<file path="config.mk">
export PLATFORM = ihp-sg13g2
export DESIGN_NAME = if_stage_fetch
export DESIGN_NICKNAME = d
export VERILOG_FILES = /design/src/rtl/if_stage_fetch.sv
export SDC_FILE = /design/constraint.sdc
export NUM_CORES = 1
export LEC_CHECK = 0
export ABC_AREA = 1
export BUFFER_PORTS_ARGS = -buffer_cell sg13g2_buf_1
export CAP_MARGIN = 30
export CORE_MARGIN = 25
export CORE_UTILIZATION = 40
export CTS_CLUSTER_DIAMETER = 50
export DETAILED_ROUTE_END_ITERATION = 7
export PLACE_DENSITY = 0.68
export SLEW_MARGIN = 20
export SYNTH_ARGS = -nofsm -noshare
export SYNTH_HDL_FRONTEND = slang
export SYNTH_SLANG_ARGS = --single-unit
</file>
<file path="constraint.sdc">
create_clock -name clk -period 2.9 [get_ports clk]
set_clock_uncertainty 0.1 [all_clocks]
set_input_delay 0 -clock clk [delete_from_list [all_inputs] [get_ports clk]]
set_output_delay 0 -clock clk [all_outputs]
set_load 0.03 [all_outputs]
</file>
<file path="src/rtl/if_stage_fetch.sv">
// Instruction-fetch stage: PC, instruction-memory request handshake and IF/ID register.
// Optional performance counters are enabled with the IF_PERF_CNT_EN macro.
//
//  state | meaning
//  REQ   | imem_req=1, imem_addr=pc; fetching the current PC
//  KILL  | imem_req=1, imem_addr=old pc; stale fetch in flight, redirect pending
//  HOLD  | imem_req=0; fetched word parked in the 1-entry buffer during stall
module if_stage_fetch #(
    parameter logic [31:0] RESET_PC = 32'h0000_0000,
    parameter logic [31:0] NOP_INST = 32'h0000_0013
) (
    input  logic        clk,
    input  logic        rst,
    input  logic        stall,
    input  logic        flush,
    input  logic [31:0] redirect_pc,
    output logic        imem_req,
    output logic [31:0] imem_addr,
    input  logic        imem_ready,
    input  logic [31:0] imem_rdata,
    output logic [31:0] if_id_pc,
    output logic [31:0] if_id_inst,
    output logic        if_id_valid
`ifdef IF_PERF_CNT_EN
    ,
    output logic [31:0] perf_stall_cycles,
    output logic [31:0] perf_flush_count
`endif
);

    typedef enum logic [1:0] {
        ST_REQ  = 2'd0,
        ST_KILL = 2'd1,
        ST_HOLD = 2'd2
    } state_t;

    state_t      state;
    state_t      state_nxt;

    logic [31:0] pc;
    logic [31:0] pc_nxt;
    logic [31:0] pend_pc;
    logic [31:0] pend_pc_nxt;
    logic [31:0] buf_pc;
    logic [31:0] buf_pc_nxt;
    logic [31:0] buf_inst;
    logic [31:0] buf_inst_nxt;
    logic [31:0] id_pc_nxt;
    logic [31:0] id_inst_nxt;
    logic        id_valid_nxt;
    logic [31:0] redirect_al;

    assign redirect_al = {redirect_pc[31:2], 2'b00};

    always_ff @(posedge clk) begin
        if (rst) begin
            state <= ST_REQ;
        end else begin
            state <= state_nxt;
        end
    end

    always_comb begin
        state_nxt = state;
        case (state)
            ST_REQ: begin
                if (imem_ready) begin
                    if (!flush && stall) begin
                        state_nxt = ST_HOLD;
                    end
                end else if (flush) begin
                    state_nxt = ST_KILL;
                end
            end
            ST_KILL: begin
                if (imem_ready) begin
                    state_nxt = ST_REQ;
                end
            end
            ST_HOLD: begin
                if (flush || !stall) begin
                    state_nxt = ST_REQ;
                end
            end
            default: state_nxt = ST_REQ;
        endcase
    end

    // Request is dropped combinationally during reset so the memory side sees
    // the abandoned handshake in the same cycle.
    always_comb begin
        imem_req     = !rst && (state != ST_HOLD);
        imem_addr    = pc;
        pc_nxt       = pc;
        pend_pc_nxt  = pend_pc;
        buf_pc_nxt   = buf_pc;
        buf_inst_nxt = buf_inst;
        id_pc_nxt    = if_id_pc;
        id_inst_nxt  = if_id_inst;
        id_valid_nxt = if_id_valid;
        case (state)
            ST_REQ, ST_KILL: begin
                if (flush) begin
                    id_inst_nxt  = NOP_INST;
                    id_valid_nxt = 1'b0;
                    if (imem_ready) begin
                        pc_nxt = redirect_al;
                    end else begin
                        pend_pc_nxt = redirect_al;
                    end
                end else if (state == ST_KILL) begin
                    if (!stall) begin
                        id_inst_nxt  = NOP_INST;
                        id_valid_nxt = 1'b0;
                    end
                    if (imem_ready) begin
                        pc_nxt = pend_pc;
                    end
                end else if (stall) begin
                    if (imem_ready) begin
                        buf_pc_nxt   = pc;
                        buf_inst_nxt = imem_rdata;
                    end
                end else if (imem_ready) begin
                    id_pc_nxt    = pc;
                    id_inst_nxt  = imem_rdata;
                    id_valid_nxt = 1'b1;
                    pc_nxt       = pc + 32'd4;
                end else begin
                    id_inst_nxt  = NOP_INST;
                    id_valid_nxt = 1'b0;
                end
            end
            ST_HOLD: begin
                if (flush) begin
                    id_inst_nxt  = NOP_INST;
                    id_valid_nxt = 1'b0;
                    pc_nxt       = redirect_al;
                end else if (!stall) begin
                    id_pc_nxt    = buf_pc;
                    id_inst_nxt  = buf_inst;
                    id_valid_nxt = 1'b1;
                    pc_nxt       = pc + 32'd4;
                end
            end
            default: ;
        endcase
    end

    always_ff @(posedge clk) begin
        if (rst) begin
            pc          <= RESET_PC;
            pend_pc     <= RESET_PC;
            buf_pc      <= 32'd0;
            buf_inst    <= NOP_INST;
            if_id_pc    <= 32'd0;
            if_id_inst  <= NOP_INST;
            if_id_valid <= 1'b0;
        end else begin
            pc          <= pc_nxt;
            pend_pc     <= pend_pc_nxt;
            buf_pc      <= buf_pc_nxt;
            buf_inst    <= buf_inst_nxt;
            if_id_pc    <= id_pc_nxt;
            if_id_inst  <= id_inst_nxt;
            if_id_valid <= id_valid_nxt;
        end
    end

`ifdef IF_PERF_CNT_EN
    always_ff @(posedge clk) begin
        if (rst) begin
            perf_stall_cycles <= 32'd0;
            perf_flush_count  <= 32'd0;
        end else begin
            if (stall && !flush) begin
                perf_stall_cycles <= perf_stall_cycles + 32'd1;
            end
            if (flush) begin
                perf_flush_count <= perf_flush_count + 32'd1;
            end
        end
    end
`endif

endmodule
</file>
==> results.ini, run 1 <==
[setup_path]
r2r-start=imem_addr[3]
max_stage_delay_ns=0.20
cp-start-kind=flip-flop
crit_type=flip-flop to flip-flop
worstReg2RegEnd=imem_addr[30]
timing.reg2reg.worst_path_depth=22
crit_path_frequent_cell=nor3_2
cp.required_ns=3.05
crit_path_cell_trace=nand2_2, nor3_2, nand4_1, buf_2, nor3_2, nand4_1, buf_2, nor3_2, nand4_1, buf_2, nor3_2, nand3_1, nor3_2, nand3_1, buf_4, nor3_2, inv_1, nand2_1, nand3_1, nand2_1, nand2_1, a21oi_2
path_max_fanout=4
critical_path_arrival_ns=2.81
critPathTopFamily=simple AND/OR/NAND/NOR gates
ff2ff_setup_slack_ns=0.23
crit_path_end_kind=flip-flop
path_buf_inv=5
crit_cells=22
worst_path_max_delay_cell=dfrbpq_1

[routing]
via_per_inst=5.41
num_vias=8709
drc=0
finalWirelength_um=37800
drt_iter0_drc=356
drt_first_pass_iters=4
drtAntennaViolNets=0
wl_per_cell_um=23.5

[timing]
tightest_slew_ns=0.663
slew_headroom=0.735
max_freq_ghz=0.375
setup_tns_ns=0
finalCritPeriodShare=0.919
rsz0062_at_grt=false
finalHoldViolations=0
maxSlewViolCount=0
setup_ws_ns=0.234
setup_viol=0
drv_fanout=1
min_period_ns=2.67

[pwr]
power_density_nw_per_um2=304
leakage_nw=1290
vdd_drop_max_v=0.00816

[synthesis]
synth-simple-area-share=0.0974
synth_common_cells=a21oi_1 (275), dfrbpq_1 (187), o21ai_1 (177), inv_1 (117), nand2_1 (102)
synth.distinct_cells=26
synth_compound_gate_area_share=0.269
ys_ff_latch=187
ys_warn_count=1
seq_area_frac_synth=0.545
dominantRegCellSynth=dfrbpq_1
synth_top_area_frac=0.545
syn_area_um2=16800
syn_inst=1095
yosys-top-cells-area=dfrbpq_1 (55%), a21oi_1 (15%), o21ai_1 (9.6%), nand2_1 (4.4%), inv_1 (3.8%)
synth_most_common_cell=a21oi_1
synthMuxAreaShare=0
synth_xor_area_frac=0.00173
syn_area_per_cell_um2=15.3
synth_comb_area_leader=compound AO/OA/AOI/OAI gates
synth_area_leader_cell=dfrbpq_1

[global_routing]
grt_pass1_vias=9043
overflow=0
track_usage=0.0771
grt_pass1_wl_um=58900
grt_start_max_net_pins=17
antenna_found_initial=0

[placement]
placement.io_buffers=160
pre_cts_ws_ns=0.102
place_congestion=0.545
placed_area_um2=19500
dp_hpwl_um=29200

[final_layout]
nets=1675
diodes=0
fin_area_um2=22200
layout-drive-gt1-share=0.0460
area_delta_synth_final_pct=32.4

[floorplan]
start_util=0.410
die_x_um=255
coreArea_um2=41000
die_height_um=255
ios=167
taps=0
die_area_um2=65000
fp-row-count=53

[clocking]
cts-root-buf=buf_8
clk_latency_ns=0.37
cts_num_sinks=187
clock_path_buffers=3
htree_num_levels=5
cts_tree=built
cts_buffers=49
clk_pin_slew_ns=0.03

[outcome]
status=finished with violations
violations=fanout limit

[hold_path]
hold_path_end=pend_pc[7]
holdPathStages=3
hp-class=input port to flip-flop
min-delay-start=flush

[flow_run]
cap_violations=0

## worst min-delay path, stage by stage
cell	delay [ns]
buf_1	0.15
nand2_1	0.20
a21oi_1	0.10
## cells by family after synthesis
family	after synthesis
buffers and inverters	215
AOI/OAI and AO/OA	485
DFF	187
and+or+nand+nor	204
other	2
xor gates and xnor gates	2
## power by group
part	internal (mW)	switching, mW
sequential	3.67	0.0573
combinational	0.199	0.379
clock	1.64	0.811
## cells in the final DEF (no fill, tap or decap), drive strengths merged
master       instances
inv                128
a22oi                6
nor4                 3
nor2                51
nand3b               1
nand2              105
nand3               30
a21oi              277
nand2b               2
tiehi              187
nor3                 9
dfrbpq             187
a21o                22
dlygate4sd3         71
xnor2                2
nand4                3
tielo                4
a221oi               3
buf                341
o21ai              177
## layout make-up
cell class                 instances  area, µm²
sequential                       187       9160
multi-input combinational        691       6180
clock buffer                      49       1500
inverter                         123        680
timing repair buffer             363       3300
fill                            2321      18700
clock inverter                     5       27.2
tie                              191       1390
## sequential cells by signal, indices dropped and copies added, names as in the netlist
register	flops
buf_inst	32
if_id_inst	32
buf_pc	30
if_id_pc	30
imem_addr	30
pend_pc	30
state	2
if_id_valid	1
## per-layer routing
| layer | global-route usage | up-vias | wire length (µm) |
|---|---|---|---|
| Metal5 | 0 | - | 0 |
| Metal3 | 0.137 | 131 | 18800 |
| Metal2 | 0.173 | 3899 | 18300 |
| Metal1 | - | 4679 | - |
| Metal4 | 0.00120 | 0 | 749 |
## per-stage QoR
stage / hold WS [ns] / std cells / total power, mW / util
2_1_floorplan: -0.0386 / 1284 / 4.09 / -
3_3_place_gp: 0.0662 / 1476 / 4.25 / 0.475
3_5_place_dp: 0.0656 / 1476 / 4.26 / 0.475
4_1_cts: 0.00275 / 1601 / 6.79 / 0.541
5_1_grt: 0.0313 / 1609 / 6.99 / 0.543
6_report: 0.0166 / 1609 / 6.76 / 0.543
## timing repair
action	4_1_cts	5_1_grt
resized for setup	0	1
endpoints found under the hold margin	136	0
hold buffers	71	0
endpoints found under the setup margin	0	6
setup buffers	0	8
## worst max-delay path by stage
stage | startpoint | endpoint | slack (ns)
final | imem_addr[3] | imem_addr[30] | 0.23
after floorplan | imem_addr[4] | imem_addr[31] | 0.39
after CTS | imem_addr[4] | imem_addr[30] | 0.08
after global routing | imem_addr[3] | imem_addr[31] | 0.01
after detailed placement | imem_addr[4] | imem_addr[30] | 0.10
after global placement | imem_addr[4] | imem_addr[30] | 0.19
Power figures use the tool's default switching activity.
==> inputs of run 2 (changes only) <==
- REMOVE_ABC_BUFFERS: not set -> 1
==> run 2 against run 1 <==
  * The flow still finishes with violations (fanout limit)
  * Via count rose by 0.93%
  * Hold slack barely moved
  * Global-route usage up 0.32 points
  * Largest cell class unchanged
  * Highest routed layer is now Metal5
==> results.ini, run 2 (synthesis gave the netlist of run 1 again) <==
[floorplan]
start_util=0.410  ; unchanged
taps=0  ; unchanged
die_area_um2=65000  ; unchanged
fp-row-count=53  ; unchanged
die_height_um=255  ; unchanged
coreArea_um2=41000  ; unchanged
die_x_um=255  ; unchanged
ios=167  ; unchanged

[timing]
slew_headroom=0.786  ; +0.0502
min_period_ns=2.72  ; +0.0520 ns
finalHoldViolations=0  ; unchanged
max_freq_ghz=0.368  ; -1.9%
finalCritPeriodShare=0.937  ; +0.0179
tightest_slew_ns=0.538  ; -0.126 ns
setup_tns_ns=0  ; unchanged
setup_viol=0  ; unchanged
maxSlewViolCount=0  ; unchanged
drv_fanout=1  ; unchanged
holdWs_ns=0.0168  ; +0.000239 ns

[routing]
num_vias=8790  ; +0.93%
drt_first_pass_iters=5  ; +1
finalWirelength_um=39200  ; +3.7%
drtAntennaViolNets=0  ; unchanged
wl_per_cell_um=24.4  ; +3.9%
via_per_inst=5.47  ; +1.1%
drc=0  ; unchanged
drt_iter0_drc=546  ; +53%

[outcome]
status=finished with violations
violations=fanout limit

[pwr]
vdd_drop_max_v=0.00707  ; -13%
leakage_nw=1280  ; -0.42%
power_density_nw_per_um2=305  ; +0.36%

[clocking]
cts_tree=built
clk_latency_ns=0.37  ; about the same
cts_resized=0  ; unchanged
cts_num_sinks=187  ; unchanged
cts_buffers=49  ; unchanged
htree_num_levels=5  ; unchanged
clk_pin_slew_ns=0.03  ; about the same
cts-root-buf=buf_8
clock_path_buffers=3  ; unchanged

[global_routing]
grt_pass1_wl_um=61200  ; +4.0%
overflow=0  ; unchanged
antenna_found_initial=0  ; unchanged
grt_pass1_vias=9074  ; +0.34%
grt_start_max_net_pins=17  ; unchanged
track_usage=0.0803  ; +0.00319

[setup_path]
max_stage_delay_ns=0.23  ; +0.03 ns
critical_path_arrival_ns=2.86  ; +0.05 ns
critPathTopFamily=simple AND/OR/NAND/NOR gates
worst_path_max_delay_cell=dfrbpq_1
cp.required_ns=3.04  ; about the same
crit_type=flip-flop to flip-flop
path_buf_inv=5  ; unchanged
path_max_fanout=5  ; +1
crit_path_frequent_cell=nor3_2
crit_path_end_kind=flip-flop
cp-start-kind=flip-flop
crit_path_cell_trace=inv_2, nor3_2, nand4_1, buf_2, nor3_2, nand4_1, buf_2, nor3_2, nand4_1, nor3_2, nand3_1, buf_4, nor3_2, nand3_1, buf_4, nor3_2, nand2_2, nand2_1, nand3_1, nand2_1, nand2_1, a21oi_2

[placement]
dp_hpwl_um=30600  ; +4.9%
dp.cells=1478  ; +0.14%
placement.io_buffers=160  ; unchanged
place_congestion=0.505  ; -7.3%

[final_layout]
area_delta_synth_final_pct=32.2
fin_cells=1606  ; -0.19%
fill_cells=2343  ; +0.95%
diodes=0  ; unchanged
layout-drive-gt1-share=0.0448  ; -0.00116
nets=1672  ; -0.18%
layout_commonest_cell=buf_1
largestRegisters=buf_inst: 32 flops, if_id_inst: 32 flops
mostFrequentLayoutCells=buf_1 (284), a21oi_1 (275), dfrbpq_1 (187), tiehi (187), o21ai_1 (177)

[flow_run]
cap_violations=0  ; unchanged

[hold_path]
hp-class=input port to flip-flop

==> run 2: changes by cell type in the layout (fill, tap and decap cells not counted), sizes merged <==
cell         change
buf              -2
dlygate4sd3      -1
==> run 2: power breakdown <==
part           total (mW)  switching, mW  internal, mW
sequential           3.72         0.0554          3.66
clock                2.47          0.827          1.64
combinational       0.580          0.382         0.198
total                6.77           1.26          5.50
==> run 2: layout make-up <==
class | instances | area, µm² | area share
Clock inverter | 5 | 27.2 | 0.00123
Inverter | 123 | 680 | 0.0306
Multi-Input combinational cell | 691 | 6180 | 0.278
Tie cell | 191 | 1390 | 0.0624
Timing Repair Buffer | 360 | 3270 | 0.147
Sequential cell | 187 | 9160 | 0.412
Clock buffer | 49 | 1500 | 0.0677
==> run 2: stage by stage <==
step	util	power, mW	area, µm²	worst slack [ns]
floorplan	-	4.08	17400	-0.629
global placement	0.476	4.26	19500	0.154
detailed placement	0.476	4.27	19500	0.0695
CTS	0.541	6.80	22200	0.0180
global route	0.542	7.00	22200	-0.0249
finish	0.542	6.77	22200	0.182
==> run 2: worst paths after layout <==
kind	cells after the start	start	slack (ns)	endpoint
worst max-delay path	22	imem_addr[4]	0.18	imem_addr[31]
worst min-delay path	4	flush	0.02	if_id_valid
worst max register to register	22	imem_addr[4]	0.18	imem_addr[31]
worst min register to register	2	pend_pc[6]	0.20	pend_pc[6]
==> run 2: routing by layer <==
layer | part of all wire | global-route usage | vias up | routed length [µm]
Metal1 | - | - | 4668 | -
Metal2 | 0.54 | 0.204 | 3938 | 21200
Metal3 | 0.43 | 0.124 | 182 | 16700
Metal4 | 0.034 | 0.00233 | 2 | 1330
Metal5 | 0.00064 | 0 | - | 25
==> run 2: tightest hold or removal path, stage by stage <==
cell     delay [ns]
buf_1          0.18
nor4_1         0.17
a21oi_1        0.06
nor2_1         0.03
==> run 2: repair_timing <==
item,in CTS,in global routing
hold endpoints to repair,130,0
hold buffers,70,0
setup buffers,0,4
setup endpoints to repair,0,5
==> inputs of run 3 (changes only) <==
- ABC_AREA: 1 -> not set
- RECOVER_POWER: not set -> 50
- SLEW_MARGIN: 20 -> not set
==> run 3 against run 2 <==
  * Flip-flop and latch count did not move
  * Register-to-register slack improved by 0.51 ns
  * Synthesized cell count up 2.8%
  * Clock power about the same
  * Core utilization decreased by 2.2 points
  * Via count rose by 1.5%
  * Cell area rose by 2.4%
  * The run still ends with fanout limit unresolved
  * Synthesized area up 5.9%
  * Sequential power hardly changed
  * First-iteration DRC count shrank 21%
  * Hold slack better by 0.070 ns
  * Count of clock-buffer cells in the layout is the same
==> results.ini, run 3 <==
[synthesis]
syn_inst=1126  ; +2.8%
synth.distinct_cells=34  ; +31%
synth_top_area_frac=0.515  ; -0.0304
yosys-top-cells-area=dfrbpq_1 (51%), nand2_1 (8.8%), a21oi_1 (7.0%), nor2_1 (4.6%), a221oi_1 (4.1%)
synth_most_common_cell=nand2_1
ys_warn_count=1  ; unchanged
dominantRegCellSynth=dfrbpq_1
seq_area_frac_synth=0.515  ; -0.0304
ys_ff_latch=187  ; unchanged
synth_xor_area_frac=0.00408  ; +0.00235
synth_compound_gate_area_share=0.147  ; -0.122
synthMuxAreaShare=0.0338  ; +0.0338
synth-simple-area-share=0.224  ; +0.127
synth_area_leader_cell=dfrbpq_1
syn_area_per_cell_um2=15.8  ; +3.0%
synth_comb_area_leader=simple AND/OR/NAND/NOR gates
syn_area_um2=17800  ; +5.9%
synth_common_cells=nand2_1 (216), dfrbpq_1 (187), a21oi_1 (137), nor2_1 (113), buf_1 (82)

[routing]
drc=0  ; unchanged
drtAntennaViolNets=0  ; unchanged
wl_metal3_um=19400  ; +16%
num_vias=8922  ; +1.5%
wl_per_cell_um=26.0  ; +6.7%
drt-metal2-wl_um=21400  ; +1.2%
wl_metal4_um=881  ; -34%
drt_first_pass_iters=4  ; -1
via_per_inst=5.57  ; +1.8%
finalWirelength_um=41700  ; +6.5%
drt_iter0_drc=431  ; -21%

[timing]
finalCritPeriodShare=0.763  ; -0.174
setup_viol=0  ; unchanged
rsz0062_at_grt=false
min_period_ns=2.21  ; -0.506 ns
slew_headroom=0.720  ; -0.0652
setup_tns_ns=0  ; unchanged
finalHoldViolations=0  ; unchanged
drv_fanout=1  ; unchanged
tightest_slew_ns=0.701  ; +0.163 ns
max_freq_ghz=0.452  ; +23%
maxSlewViolCount=0  ; unchanged

[floorplan]
coreArea_um2=43700  ; +6.7%
taps=0  ; unchanged
fp-row-count=55  ; +3.8%
die_area_um2=68100  ; +4.7%
ios=167  ; unchanged
die_x_um=261  ; +2.3%
die_height_um=261  ; +2.3%
start_util=0.407  ; -0.00308

[placement]
placed_area_um2=20100  ; +3.1%
placement.io_buffers=160  ; unchanged
dp.cells=1478  ; unchanged
place_congestion=0.546  ; +8.2%
dp_hpwl_um=31600  ; +3.0%

[final_layout]
area_delta_synth_final_pct=27.8
layout-drive-gt1-share=0.0337  ; -0.0111
fin_area_um2=22700  ; +2.4%
diodes=0  ; unchanged
largestRegisters=buf_inst: 32 flops, if_id_inst: 32 flops
fin_cells=1602  ; -0.25%
final_core_util=0.520  ; -0.0219
nets=1668  ; -0.24%
layout_commonest_cell=buf_1
mostFrequentLayoutCells=buf_1 (286), nand2_1 (216), dfrbpq_1 (187), tiehi (187), a21oi_1 (137)

[setup_path]
r2r-start=state[0]
crit_path_cell_trace=buf_1, nor2_1, nand2_1, nor3_1, buf_1, nand2_1, a21oi_1, dlygate4sd3_1
critPathTopFamily=simple AND/OR/NAND/NOR gates
critical_path.startpoint=state[0]
worst_path_max_delay_cell=nor3_1
cp-start-kind=flip-flop
crit_path_end_kind=flip-flop
critical_path_arrival_ns=2.36  ; -0.50 ns
crit_type=flip-flop to flip-flop
cp.required_ns=3.05  ; about the same
max_stage_delay_ns=0.56  ; +0.33 ns
path_max_fanout=8  ; +3
path_buf_inv=3  ; -2

[global_routing]
track_usage=0.0798  ; -0.000497
overflow=0  ; unchanged
grt_start_max_net_pins=17  ; unchanged
antenna_found_initial=0  ; unchanged
grt_pass1_wl_um=64100  ; +4.7%
grt_pass1_vias=9292  ; +2.4%

[clocking]
htree_num_levels=5  ; unchanged
cts_tree=built
clk_pin_slew_ns=0.03  ; about the same
clock_path_buffers=3  ; unchanged
cts_num_sinks=187  ; unchanged
clk_latency_ns=0.37  ; about the same
cts-root-buf=buf_8
postCtsSetupBuffers=0  ; unchanged
cts_buffers=49  ; unchanged

[pwr]
leakage_nw=1420  ; +11%
pwr-share-clk=0.367  ; +0.002
switching_share=0.186  ; -0.000553
vdd_drop_max_v=0.00341  ; -52%
power_density_nw_per_um2=296  ; -2.9%
switching_power_mw=1.25  ; -0.86%
combPwrFrac=0.085  ; about the same
p_int_mw=5.48  ; -0.50%
pwr-share-seq=0.548  ; about the same

[hold_path]
hp-class=input port to flip-flop
min-delay-start=imem_rdata[5]

[outcome]
violations=fanout limit
status=finished with violations

[flow_run]
cap_violations=0  ; unchanged

-- run 3: changes by cell type in the layout (fill, tap and decap cells not counted), sizes merged, moves of 15 or more --
cell	delta
a21oi	-140
a221oi	+47
and2	+15
inv	-90
mux2	+33
nand2	+111
nand3	-17
nor2	+64
nor3	+67
o21ai	-133
-- run 3: worst paths after layout --
path                        to  slack, ns  cells after the start
setup / recovery  buf_inst[30]       0.69                      8
hold / removal     buf_inst[5]       0.09                      4
setup reg to reg  buf_inst[30]       0.69                      8
hold reg to reg    pend_pc[30]       0.20                      2
-- run 3: routing by layer --
metal	up-vias	global-route usage	share of wire
Metal5	-	0	0
Metal2	4015	0.193	0.51
Metal1	4742	-	-
Metal4	0	0	0.021
Metal3	165	0.133	0.47
-- run 3: logic make-up after synthesis --
logic type                count (synthesis)
AOI/OAI and AO/OA                       252
DFF                                     187
buffers and inverters                   157
muxes                                    33
xor gates and xnor gates                  5
and+or+nand+nor                         490
other                                     2
-- run 3: power by group through the flow --
stage / Sequential (mW) / Combinational (mW) / Clock (mW)
after floorplan: 3.77 / 0.235 / 0
after global routing: 3.70 / 0.637 / 2.62
after global placement: 3.71 / 0.505 / 0
final: 3.69 / 0.574 / 2.47
after CTS: 3.69 / 0.573 / 2.51
after detailed placement: 3.72 / 0.511 / 0
-- run 3: per-stage QoR --
stage                     power, mW  hold slack [ns]  worst slack (ns)
after global routing           6.95           0.0739             0.485
after CTS                      6.77           0.0635             0.761
after floorplan                4.01          -0.0473             0.279
after global placement         4.22           0.0791             0.920
after detailed placement       4.23           0.0842             0.897
final                          6.73           0.0868             0.687
-- run 3: cell type report --
type | count | area (µm²)
clock buffer | 49 | 1500
clock inverter | 5 | 27.2
fill | 2523 | 21000
multi-input combinational | 780 | 7250
tie | 191 | 1390
timing repair buffer | 357 | 3230
sequential | 187 | 9160
inverter | 33 | 180
-- run 3: worst reg2reg max path, stage delays in order, from the launching register on --
cell and delay [ns]:
dfrbpq_1 0.20, buf_1 0.13, nor2_1 0.18, nand2_1 0.13, nor3_1 0.56, buf_1 0.26
nand2_1 0.08, a21oi_1 0.08, dlygate4sd3_1 0.38
-- run 3: repair_timing --
action	CTS	global route
hold buffers	70	0
hold endpoints to repair	130	0
resized for setup	0	0
